**src/rtl/seq_datapath.sv**
```systemverilog
// Datapath with register file, shifter, ALU, A/B/C pipeline registers and a
// micro-sequencer that runs one whole instruction per accepted command.
module seq_datapath #(
  parameter int WIDTH = 16,
  parameter int NREG  = 8,
  localparam int AW   = $clog2(NREG)
) (
  input  logic             clk,
  input  logic             reset,
  input  logic             cmd_valid,
  output logic             cmd_ready,
  input  logic [2:0]       cmd_op,
  input  logic [AW-1:0]    cmd_rd,
  input  logic [AW-1:0]    cmd_rn,
  input  logic [AW-1:0]    cmd_rm,
  input  logic [1:0]       cmd_shift,
  input  logic [WIDTH-1:0] cmd_imm,
  output logic             done,
  output logic [WIDTH-1:0] result,
  output logic [2:0]       status,
  input  logic [AW-1:0]    dbg_addr,
  output logic [WIDTH-1:0] dbg_data
);

  localparam logic [2:0] OP_MOVI = 3'b000;
  localparam logic [2:0] OP_MOV  = 3'b001;
  localparam logic [2:0] OP_ADD  = 3'b010;
  localparam logic [2:0] OP_CMP  = 3'b011;
  localparam logic [2:0] OP_AND  = 3'b100;
  localparam logic [2:0] OP_MVN  = 3'b101;

  typedef enum logic [2:0] {IDLE, LOADA, LOADB, EXEC, WB} state_t;

  state_t           state;
  logic [WIDTH-1:0] regs [NREG];
  logic [WIDTH-1:0] a_q, b_q, c_q, imm_q;
  logic [2:0]       op_q;
  logic [AW-1:0]    rd_q, rn_q, rm_q;
  logic [1:0]       shift_q;
  logic [2:0]       status_q;

  logic [WIDTH-1:0] bs;
  logic [WIDTH-1:0] alu_out;
  logic             alu_v;

  assign cmd_ready = (state == IDLE) && !reset;
  assign result    = c_q;
  assign status    = status_q;
  assign dbg_data  = regs[dbg_addr];

  always_comb begin
    bs      = b_q;
    alu_out = bs;
    alu_v   = 1'b0;
    case (shift_q)
      2'b01:   bs = b_q << 1;
      2'b10:   bs = b_q >> 1;
      2'b11:   bs = {b_q[WIDTH-1], b_q[WIDTH-1:1]};
      default: bs = b_q;
    endcase
    case (op_q)
      OP_ADD: begin
        alu_out = a_q + bs;
        alu_v   = (a_q[WIDTH-1] == bs[WIDTH-1]) && (alu_out[WIDTH-1] != a_q[WIDTH-1]);
      end
      OP_CMP: begin
        alu_out = a_q - bs;
        alu_v   = (a_q[WIDTH-1] != bs[WIDTH-1]) && (alu_out[WIDTH-1] != a_q[WIDTH-1]);
      end
      OP_AND:  alu_out = a_q & bs;
      OP_MVN:  alu_out = ~bs;
      default: alu_out = bs;
    endcase
  end

  // Operands are latched in LOAD states, so aliasing rd with rn/rm sees old values.
  always_ff @(posedge clk) begin
    if (reset) begin
      state    <= IDLE;
      for (int i = 0; i < NREG; i++) regs[i] <= '0;
      a_q      <= '0;
      b_q      <= '0;
      c_q      <= '0;
      imm_q    <= '0;
      op_q     <= '0;
      rd_q     <= '0;
      rn_q     <= '0;
      rm_q     <= '0;
      shift_q  <= '0;
      status_q <= '0;
      done     <= 1'b0;
    end else begin
      done <= 1'b0;
      case (state)
        IDLE: begin
          if (cmd_valid) begin
            op_q    <= cmd_op;
            rd_q    <= cmd_rd;
            rn_q    <= cmd_rn;
            rm_q    <= cmd_rm;
            shift_q <= cmd_shift;
            imm_q   <= cmd_imm;
            case (cmd_op)
              OP_MOVI:                state <= WB;
              OP_MOV, OP_MVN:         state <= LOADB;
              OP_ADD, OP_AND, OP_CMP: state <= LOADA;
              default:                done  <= 1'b1;
            endcase
          end
        end
        LOADA: begin
          a_q   <= regs[rn_q];
          state <= LOADB;
        end
        LOADB: begin
          b_q   <= regs[rm_q];
          state <= EXEC;
        end
        EXEC: begin
          c_q      <= alu_out;
          status_q <= {alu_out[WIDTH-1], alu_v, alu_out == '0};
          if (op_q == OP_CMP) begin
            state <= IDLE;
            done  <= 1'b1;
          end else begin
            state <= WB;
          end
        end
        WB: begin
          if (op_q == OP_MOVI) begin
            regs[rd_q] <= imm_q;
            c_q        <= imm_q;
          end else begin
            regs[rd_q] <= c_q;
          end
          state <= IDLE;
          done  <= 1'b1;
        end
        default: state <= IDLE;
      endcase
    end
  end

endmodule

```
**config.mk**
```make
export PLATFORM = ihp-sg13g2
export DESIGN_NAME = seq_datapath
export DESIGN_NICKNAME = d
export VERILOG_FILES = /design/src/rtl/seq_datapath.sv
export SDC_FILE = /design/constraint.sdc
export NUM_CORES = 1
export LEC_CHECK = 0
export BUFFER_PORTS_ARGS = -buffer_cell sg13g2_buf_2
export CELL_PAD_IN_SITES_DETAIL_PLACEMENT = 1
export CELL_PAD_IN_SITES_GLOBAL_PLACEMENT = 1
export CORE_UTILIZATION = 35
export CTS_BUF_LIST = sg13g2_buf_4
export DETAILED_ROUTE_END_ITERATION = 7
export GPL_TIMING_DRIVEN = 0
export PLACE_DENSITY = 0.69
export SYNTH_ARGS = -nofsm -noshare
export SYNTH_HDL_FRONTEND = slang
export SYNTH_SLANG_ARGS = --single-unit
```
**constraint.sdc**
```tcl
create_clock -name clk -period 5.7 [get_ports clk]
set_clock_uncertainty 0.1 [all_clocks]
set_input_delay 0.285 -clock clk [delete_from_list [all_inputs] [get_ports clk]]
set_output_delay 0.285 -clock clk [all_outputs]
set_load 0.01 [all_outputs]
```
==> out/qor.tcl, run 1 <==
set qor(starting_density_pct) 35.3
set qor(fin_tns_setup_ns) 0
set qor(drtAntennaViolNets) 0
set qor(timing_worst_slew_pin_value_ns) 0.600
set qor(drt_drc_violations_left) 0
set qor(final_layout_size_suffix_gt1_share_pct) 7.96
set qor(final.fill_count) 5626
set qor(dpl.hpwl_um) 72400
set qor(path_clk_slew_ns) 0.05
set qor(netlist_area_sq_mm) 0.0278
set qor(clk-insertion-delay-late_ns) 0.43
set qor(hold-worst-slack_ns) 0.0360
set qor(post_synth_inst_count) 1753
set qor(wl_metal2_um) 43200
set qor(drt_wl_total_um) 88300
set qor(path_max_fanout) 8
set qor(worst_path_largest_cell_delay_ns) 0.22
set qor(die_width_um) 317
set qor(post-synth-top-area-fraction_pct) 37.6
set qor(layout.nets) 2280
set qor(grt_max_degree) 9
set qor(timing.slew.headroom_pct) 76.1
set qor(number_of_sinks_handled_by_clock_tree_synthesis) 213
set qor(synth.area.top_cells) {dfrbpq_1, mux4_1, o21ai_1, nand3b_1, buf_1}
set qor(grt_antenna_before_repair) 0
set qor(synth.lib_cells_used.distinct) 38
set qor(post_cts_resized) 0
set qor(gr-usage-all-layers_pct) 11.4
set qor(critical_path_most_common_cell) {buf_1}
set qor(ys_ff_latch) 213
set qor(cts.path.max_buffers) 3
set qor(worst-endpoint-arrival_ns) 3.82
set qor(final_common_cell) {buf_1}
set qor(syn_to_final_growth_pct) 16.3
set qor(n_antenna_cell) 0
set qor(max_cap_violations) 0
set qor(sequential_cell_area_sq_mm) 0.0104
set qor(drt_first_pass_iters) 5
set qor(cell_type_contributing_the_most_total_cell_area_after_synthesis) {dfrbpq_1}
set qor(post_cts.repair.setup_buffers) 0
set qor(worst_hold_path_type) {in -> reg}
set qor(most-common-layout-cells) {buf_1, o21ai_1, dfrbpq_1, tiehi, nand2_1}
set qor(final_period_minus_worst_setup_slack_ns) 3.63
set qor(syn_area_per_cell_sq_um) 15.8
set qor(n_tap_cell) 0
set qor(synth_sequential_area_ratio_pct) 37.6
set qor(irDropWorstVdd_uv) 1570
set qor(pins_over_their_fanout_limit) 0
set qor(vias) 15000
set qor(tritoncts) {built}
set qor(port_buffers) 67
set qor(slew_viol_final) 0
set qor(placedInstanceArea_sq_mm) 0.0309
set qor(hold_viol_final) 0
set qor(grt_pass1_vias) 15200
set qor(metal3_length_um) 41000
set qor(total_leakage_power_nw) 2810
set qor(metal4RoutedLength_um) 3700
set qor(setup_violations) 0
set qor(global_route_wire_length_before_repair_um) 126000
set qor(die_h_um) 317
set qor(rr_startpoint) {shift_q[1]}
set qor(postCtsHoldBufs) 29
set qor(cts_htree_levels) 3
set qor(numCtsBuffers) 50
set qor(clockRootBuffer) {buf_4}
set qor(timing.setup.critical_path_class) {reg -> reg}
set qor(post-place-ws_ns) 2.09
set qor(placement_rows) 74
set qor(avgViaCountPerCell) 6.59
set qor(outcome) {complete, no violations}
set qor(worstReg2RegEnd) {result[15]}
set qor(dr.first_iter.drc_count) 1003
set qor(power.density_mw_per_mm2) 115
set qor(timing.critical_path.max_delay_family) {buffers and inverters}
set qor(start_kind) {flip-flop}
set qor(overflow) 0
set qor(setup.reg_to_reg.worst_slack_ns) 2.07
set qor(die_footprint_sq_mm) 0.100
set qor(rr_worst_depth) 22
set qor(critPathLaunch) {shift_q[1]}
set qor(critical_path.slowest_cell) {nor4_1}
set qor(cp-end-kind) {flip-flop}
set qor(gp_congestion) 0.519
set qor(design_area_sq_mm) 0.0323
set qor(design.core.area_sq_mm) 0.0787
set qor(critical_path.cell_chain) {buf_4 > buf_4 > buf_1 > buf_8 > buf_1 > buf_2 > buf_1 > mux2_1 > buf_2 > buf_1 > nand2_1 > buf_2 > buf_1 > nand4_1 > nand3_1 > nor4_1 > nor3_2 > o21ai_1 > xor2_1 > mux2_2 > nor3_2 > nor4_2}
set qor(ioPinCount) 73
set qor(grt_setup_unrepaired) {false}
set qor(multi_input_area_sq_mm) 0.0152
set qor(final_critical_path_setup_slack_ns) 2.07
set qor(cp.depth) 22
set qor(post_drt_wl_per_cell_um) 38.8
set qor(worst_setup_path_endpoint) {result[15]}
set qor(period_share_pct) 63.7
set qor(report.power.total_w) 0.00370
set qor(timing.critical_path.buf_inv) 11
set qor(maximum_operating_frequency_mhz) 276
set qor(synth-warning-count) 1
set qor(cp.required_ns) 5.89
## cell usage after synthesis (all sizes together)
library cell  instances
and4                  3
nand2b               88
nand4                12
or4                   2
and3                  4
xor2                  8
o21ai               253
nand2               187
nor3                 23
nand3b              117
mux4                 96
xnor2                10
nand3                75
a221oi               17
nor2b                23
or2                  10
inv                  28
or3                   6
nor4                 14
a21oi               110
and2                 20
a21o                 22
buf                 235
tiehi                 1
dfrbpq              213
a22oi                15
nor2                109
mux2                 52
## layer usage
metal / part of all wire (%) / track usage (%)
Metal4: 4.2 / 0.528
Metal3: 46 / 19.1
Metal2: 49 / 26.3
Metal5: 0.51 / 0.180
## area by class of cell
type                    count  share of cell area, %
multi-input cells        1276                   47.1
flip-flops and latches    213                   32.3
repair buffers            227                   6.29
plain buffers             235                   6.05
tie cells                 213                   4.79
clock buffers              57                   2.56
inverters                  28                  0.472
clock inverters            24                  0.427
## flip-flops by register name, indices dropped and copies added (netlist names)
register,flops
a_q,16
b_q,16
done,1
imm_q,16
op_q,3
rd_q,3
regs,128
result,16
rm_q,3
rn_q,3
shift_q,2
state,3
status,3
## power by group
| group | total (W) | switching, W | internal [W] |
|---|---|---|---|
| clock | 0.000809 | 0.000426 | 0.000380 |
| sequential | 0.00208 | 0.0000131 | 0.00207 |
| combinational | 0.000815 | 0.000457 | 0.000357 |
| total | 0.00370 | 0.000897 | 0.00281 |
## worst register-to-register path, delay by kind of cell, from the launching register on
family	cells	stage delay [ns]
xor+xnor	1	0.17
compound gates	1	0.19
buf+inv	11	1.49
simple gates	7	0.96
mux	2	0.41
flops	1	0.18
## how the worst min path moves through the flow
stage	slack [ns]	cells after the start	from	endpoint
floorplan	0.18	2	imm_q[12]	imm_q[12]
global placement	0.19	2	imm_q[12]	imm_q[12]
detailed placement	0.20	2	imm_q[12]	imm_q[12]
CTS	0.03	3	cmd_op[1]	op_q[1]
global route	0.02	3	cmd_op[1]	op_q[1]
finish	0.04	3	cmd_op[1]	op_q[1]
## through the flow
| step | std cells | utilization [%] |
|---|---|---|
| floorplan | 1965 | - |
| global placement | 2032 | 38.0 |
| detailed placement | 2163 | 39.2 |
| CTS | 2273 | 41.0 |
| global route | 2273 | 41.0 |
| finish | 2273 | 41.0 |
## logic make-up (layout without fill, tap and decap cells)
group	Yosys count	after routing	synth area share [%]
multiplexers	148	148	16.6
buffers and inverters	263	571	7.59
AND/OR/NAND/NOR	693	693	22.9
XOR/XNOR	18	18	0.941
flip-flops	213	213	37.6
other	1	213	0.0262
AO/OA/AOI/OAI	417	417	14.4
No activity file was read; power rests on OpenSTA's default activity.
==> run 2, diff against run 1 <==
==> constraint.sdc (replaced) <==
create_clock -name clk -period 3.8 [get_ports clk]
set_clock_uncertainty 0.1 [all_clocks]
set_input_delay 0.19 -clock clk [delete_from_list [all_inputs] [get_ports clk]]
set_output_delay 0.19 -clock clk [all_outputs]
set_load 0.01 [all_outputs]
==> out/qor.tcl, run 2 (same netlist as run 1, synthesis figures left out) <==
set qor(hold_viol_final) 0
set qor(numCtsBuffers) 50
set qor(ioPinCount) 73
set qor(syn_to_final_growth_pct) 16.6
set qor(grt_pass1_vias) 15200
set qor(irDropWorstVdd_uv) 2360
set qor(maximum_operating_frequency_mhz) 283
set qor(drt_first_pass_iters) 7
set qor(layout.nets) 2286
set qor(critPathLaunch) {shift_q[0]}
set qor(design.core.area_sq_mm) 0.0787
set qor(clk-insertion-delay-late_ns) 0.42
set qor(global_route_wire_length_before_repair_um) 126000
set qor(worst-endpoint-arrival_ns) 3.74
set qor(port_buffers) 67
set qor(gp_congestion) 0.519
set qor(worst_hold_startpoint) {reset}
set qor(n_tap_cell) 0
set qor(cp-end-kind) {flip-flop}
set qor(cts.path.max_buffers) 3
set qor(starting_density_pct) 35.3
set qor(die_h_um) 317
set qor(avgViaCountPerCell) 6.57
set qor(timing.setup.critical_path_class) {reg -> reg}
set qor(post_drt_wl_per_cell_um) 38.8
set qor(period_share_pct) 92.9
set qor(tritoncts) {built}
set qor(cp.required_ns) 4.00
set qor(metal3_length_um) 41000
set qor(final.fill_count) 5622
set qor(cts_htree_levels) 3
set qor(rr_worst_depth) 18
set qor(power.density_mw_per_mm2) 172
set qor(timing.slew.headroom_pct) 76.4
set qor(path_clk_slew_ns) 0.05
set qor(n_antenna_cell) 0
set qor(final_layout_size_suffix_gt1_share_pct) 8.07
set qor(timing_worst_slew_pin_value_ns) 0.591
set qor(gr-usage-all-layers_pct) 11.4
set qor(start_kind) {flip-flop}
set qor(placement_rows) 74
set qor(max_flop_register) {regs}
set qor(outcome) {complete, no violations}
set qor(hold-worst-slack_ns) 0.0713
set qor(grt_max_degree) 9
set qor(fin_tns_setup_ns) 0
set qor(drt_wl_total_um) 88400
set qor(setup.reg_to_reg.worst_slack_ns) 0.27
set qor(total_leakage_power_nw) 2810
set qor(path_max_fanout) 8
set qor(die_width_um) 317
set qor(setup_violations) 0
set qor(slew_viol_final) 0
set qor(worst_hold_path_type) {in -> reg}
set qor(max_cap_violations) 0
set qor(drt_drc_violations_left) 0
set qor(most-common-layout-cells) {buf_1, o21ai_1, dfrbpq_1, tiehi, nand2_1}
set qor(number_of_sinks_handled_by_clock_tree_synthesis) 213
set qor(clockRootBuffer) {buf_4}
set qor(wl_metal2_um) 43100
set qor(metal4RoutedLength_um) 3750
set qor(rr_startpoint) {shift_q[0]}
set qor(grt_setup_unrepaired) {false}
set qor(die_footprint_sq_mm) 0.100
set qor(dr.first_iter.drc_count) 978
set qor(vias) 15000
set qor(number_of_flip_flops_under_the_largest_register_name) 128
set qor(final_period_minus_worst_setup_slack_ns) 3.53
set qor(final_common_cell) {buf_1}
set qor(drtAntennaViolNets) 0
set qor(grt_antenna_before_repair) 0
set qor(dpl.hpwl_um) 72400
set qor(worstHoldPathCells) 4
set qor(overflow) 0
set qor(pins_over_their_fanout_limit) 0
run 2: cell count changes in the layout (fill, tap and decap cells not counted):
cell	delta
buf_2	+2
dlygate4sd3_1	+2
buf_1	+1
buf_8	+1
run 2: layer usage:
| layer | GRT usage, % | vias up | share of wire [%] |
|---|---|---|---|
| Metal4 | 0.528 | 26 | 4.2 |
| Metal3 | 19.1 | 446 | 46 |
| Metal5 | 0.180 | - | 0.59 |
| Metal2 | 26.3 | 7199 | 49 |
| Metal1 | - | 7291 | - |
run 2: critical path, cell delays in order (launching register included):
cell	delay, ns
dfrbpq_1	0.22
buf_16	0.09
mux2_2	0.18
o21ai_1	0.15
buf_8	0.12
buf_1	0.17
xnor2_1	0.17
or4_1	0.24
buf_8	0.10
and2_1	0.10
o21ai_1	0.05
xnor2_1	0.12
mux2_1	0.18
a221oi_1	0.47
nand4_1	0.21
nor4_1	0.28
nand4_1	0.19
nor4_2	0.15
a21o_1	0.13
run 2: timing repair:
action / CTS / global route
setup endpoints to repair: 0 / 3
setup buffers: 0 / 4
hold buffers: 31 / 0
hold endpoints to repair: 34 / 0
resized for setup: 0 / 1
run 2: final timing paths:
path	end
min reg2reg	imm_q[12]
min	status[0]
max	status[0]
max reg2reg	status[0]
run 2: stage by stage:
step | instance area [sq um] | instances | setup slack [ns] | utilization [%] | total power [W]
6_report | 32400 | 2279 | 0.269 | 41.1 | 0.00556
5_1_grt | 32400 | 2279 | 0.0172 | 41.1 | 0.00575
4_1_cts | 32300 | 2275 | 0.156 | 41.1 | 0.00553
3_5_place_dp | 30900 | 2163 | 0.186 | 39.2 | 0.00435
3_3_place_gp | 29900 | 2032 | 0.569 | 38.0 | 0.00427
2_1_floorplan | 29300 | 1965 | 1.18 | - | 0.00398
run 2: final cells by class:
cell class,count,area [sq um],area share (%)
plain buffers,235,1950,6.04
flip-flops and latches,213,10400,32.2
tie cells,213,1550,4.78
multi-input cells,1276,15200,47.0
inverters,28,152,0.471
repair buffers,233,2110,6.53
clock buffers,57,827,2.56
clock inverters,24,138,0.426
run 2: power breakdown:
group / total, W / switching (W) / internal, W
clock network: 0.00121 / 0.000638 / 0.000570
registers: 0.00312 / 0.0000197 / 0.00310
logic: 0.00123 / 0.000690 / 0.000540
total: 0.00556 / 0.00135 / 0.00421
==> run 3, diff against run 2 <==
--- a/config.mk
+++ b/config.mk
@@ -8,11 +8,13 @@
 export BUFFER_PORTS_ARGS = -buffer_cell sg13g2_buf_2
 export CELL_PAD_IN_SITES_DETAIL_PLACEMENT = 1
 export CELL_PAD_IN_SITES_GLOBAL_PLACEMENT = 1
+export CORE_MARGIN = 20
 export CORE_UTILIZATION = 35
 export CTS_BUF_LIST = sg13g2_buf_4
 export DETAILED_ROUTE_END_ITERATION = 7
 export GPL_TIMING_DRIVEN = 0
-export PLACE_DENSITY = 0.69
+export PLACE_DENSITY = 0.56
 export SYNTH_ARGS = -nofsm -noshare
 export SYNTH_HDL_FRONTEND = slang
 export SYNTH_SLANG_ARGS = --single-unit
+export TNS_END_PERCENT = 20
==> out/qor.tcl, run 3 (same netlist as run 1, synthesis figures left out) <==
set qor(critical_path.slowest_cell) {nor4_1}
set qor(final_common_cell) {buf_1}
set qor(slew_viol_final) 0
set qor(die_footprint_sq_mm) 0.103
set qor(placedInstanceArea_sq_mm) 0.0309
set qor(finish.cell_count_without_fillers) 2278
set qor(placement_rows) 73
set qor(n_antenna_cell) 0
set qor(path_max_fanout) 8
set qor(syn_to_final_growth_pct) 16.6
set qor(number_of_sinks_handled_by_clock_tree_synthesis) 213
set qor(max_flop_register) {regs}
set qor(global_route_wire_length_before_repair_um) 133000
set qor(gr-usage-all-layers_pct) 11.9
set qor(grt_max_degree) 9
set qor(pins_over_their_fanout_limit) 0
set qor(power.density_mw_per_mm2) 174
set qor(timing.critical_path.buf_inv) 11
set qor(avgViaCountPerCell) 6.39
set qor(dpl.hpwl_um) 79200
set qor(worst-endpoint-arrival_ns) 3.78
set qor(post-place-ws_ns) 0.225
set qor(port_buffers) 67
set qor(design.core.area_sq_mm) 0.0776
set qor(cts.path.max_buffers) 3
set qor(post_drt_wl_per_cell_um) 41.8
set qor(ioPinCount) 73
set qor(maximum_operating_frequency_mhz) 278
set qor(hold_viol_final) 0
set qor(final.fill_count) 5525
set qor(post_cts.repair.setup_buffers) 0
set qor(clockRootBuffer) {buf_4}
set qor(gp_congestion) 0.500
set qor(cts_htree_levels) 3
set qor(drt_wl_total_um) 95200
set qor(total_leakage_power_nw) 2750
set qor(outcome) {complete, no violations}
set qor(worst_path_largest_cell_delay_ns) 0.24
set qor(drt_first_pass_iters) 4
set qor(grt_pass1_vias) 15300
set qor(cp.required_ns) 3.98
set qor(number_of_flip_flops_under_the_largest_register_name) 128
set qor(timing_worst_slew_pin_value_ns) 0.550
set qor(die_h_um) 322
set qor(final_period_minus_worst_setup_slack_ns) 3.60
set qor(cp-end-kind) {flip-flop}
set qor(period_share_pct) 94.7
set qor(multi_input_area_sq_mm) 0.0152
set qor(final_layout_size_suffix_gt1_share_pct) 8.17
set qor(timing.slew.headroom_pct) 78.1
set qor(overflow) 0
set qor(drtAntennaViolNets) 0
set qor(irDropWorstVdd_uv) 3480
set qor(placedCellCount) 2163
set qor(design_area_sq_mm) 0.0324
set qor(timing.setup.critical_path_class) {reg -> reg}
set qor(setup_violations) 0
set qor(die_width_um) 322
set qor(clk-insertion-delay-late_ns) 0.44
set qor(sequential_cell_area_sq_mm) 0.0104
set qor(start_kind) {flip-flop}
set qor(vias) 14500
set qor(hold-worst-slack_ns) 0.123
set qor(dr.first_iter.drc_count) 697
set qor(most-common-layout-cells) {buf_1, o21ai_1, dfrbpq_1, tiehi, nand2_1}
set qor(final_critical_path_setup_slack_ns) 0.201
set qor(critical_path.cell_chain) {buf_4 > buf_4 > buf_2 > buf_8 > buf_1 > buf_2 > buf_1 > mux2_1 > buf_2 > buf_1 > nand2_1 > buf_2 > buf_1 > nand3_1 > nand3_1 > nor4_1 > nor3_2 > o21ai_1 > xor2_1 > mux2_2 > nor3_2 > nor3_1}
set qor(timing.critical_path.max_delay_family) {buffers and inverters}
set qor(numCtsBuffers) 53
set qor(worst_hold_path_type) {in -> reg}
set qor(starting_density_pct) 35.8
set qor(grt_antenna_before_repair) 0
set qor(path_clk_slew_ns) 0.05
set qor(tritoncts) {built}
set qor(n_tap_cell) 0
set qor(drt_drc_violations_left) 0
set qor(layout.nets) 2285
set qor(max_cap_violations) 0
set qor(grt_setup_unrepaired) {false}
set qor(fin_tns_setup_ns) 0
## run 3: where the power goes
| part | switching, W | internal [W] | total [W] |
|---|---|---|---|
| clock | 0.000679 | 0.000575 | 0.00126 |
| sequential | 0.0000190 | 0.00310 | 0.00312 |
| combinational | 0.000714 | 0.000538 | 0.00125 |
| total | 0.00141 | 0.00422 | 0.00563 |
## run 3: final cells by class
class	count	area share (%)
plain buffers	235	6.04
clock buffers	57	2.56
clock inverters	27	0.505
inverters	28	0.471
multi-input cells	1276	47.0
flip-flops and latches	213	32.2
tie cells	213	4.78
repair buffers	229	6.39
## run 3: through the flow
stage	util [%]	total power (W)
2_1_floorplan	-	0.00398
3_3_place_gp	38.5	0.00430
3_5_place_dp	39.7	0.00438
4_1_cts	41.7	0.00560
5_1_grt	41.7	0.00582
6_report	41.7	0.00563
## run 3: worst reg2reg max path: cells and delay by family (launching register included)
family	cells	stage delay [ns]
buffers and inverters	11	1.43
AND/OR/NAND/NOR	7	1.01
multiplexers	2	0.36
AO/OA/AOI/OAI	1	0.20
flip-flops	1	0.18
XOR/XNOR	1	0.16
## run 3: final timing paths
| kind | from | to | slack, ns | depth (start not counted) |
|---|---|---|---|---|
| max | shift_q[1] | status[2] | 0.20 | 22 |
| min | reset | regs[6][7] | 0.12 | 4 |
| max reg2reg | shift_q[1] | status[2] | 0.20 | 22 |
| min reg2reg | imm_q[12] | imm_q[12] | 0.20 | 2 |
## run 3: what timing repair did
item / in CTS / in global routing
gates resized for setup: 0 / 2
hold buffers: 31 / 0
endpoints found under the hold margin: 33 / 0
setup endpoints to repair: 0 / 3
## run 3: metal layers
layer   global-route usage (%)  wire, um  vias to the layer above
Metal4                  0.0414      1540                        4
Metal5                  0.0531       132                        -
Metal3                    22.5     50000                      238
Metal1                       -         -                     7275
Metal2                    25.2     43500                     7030
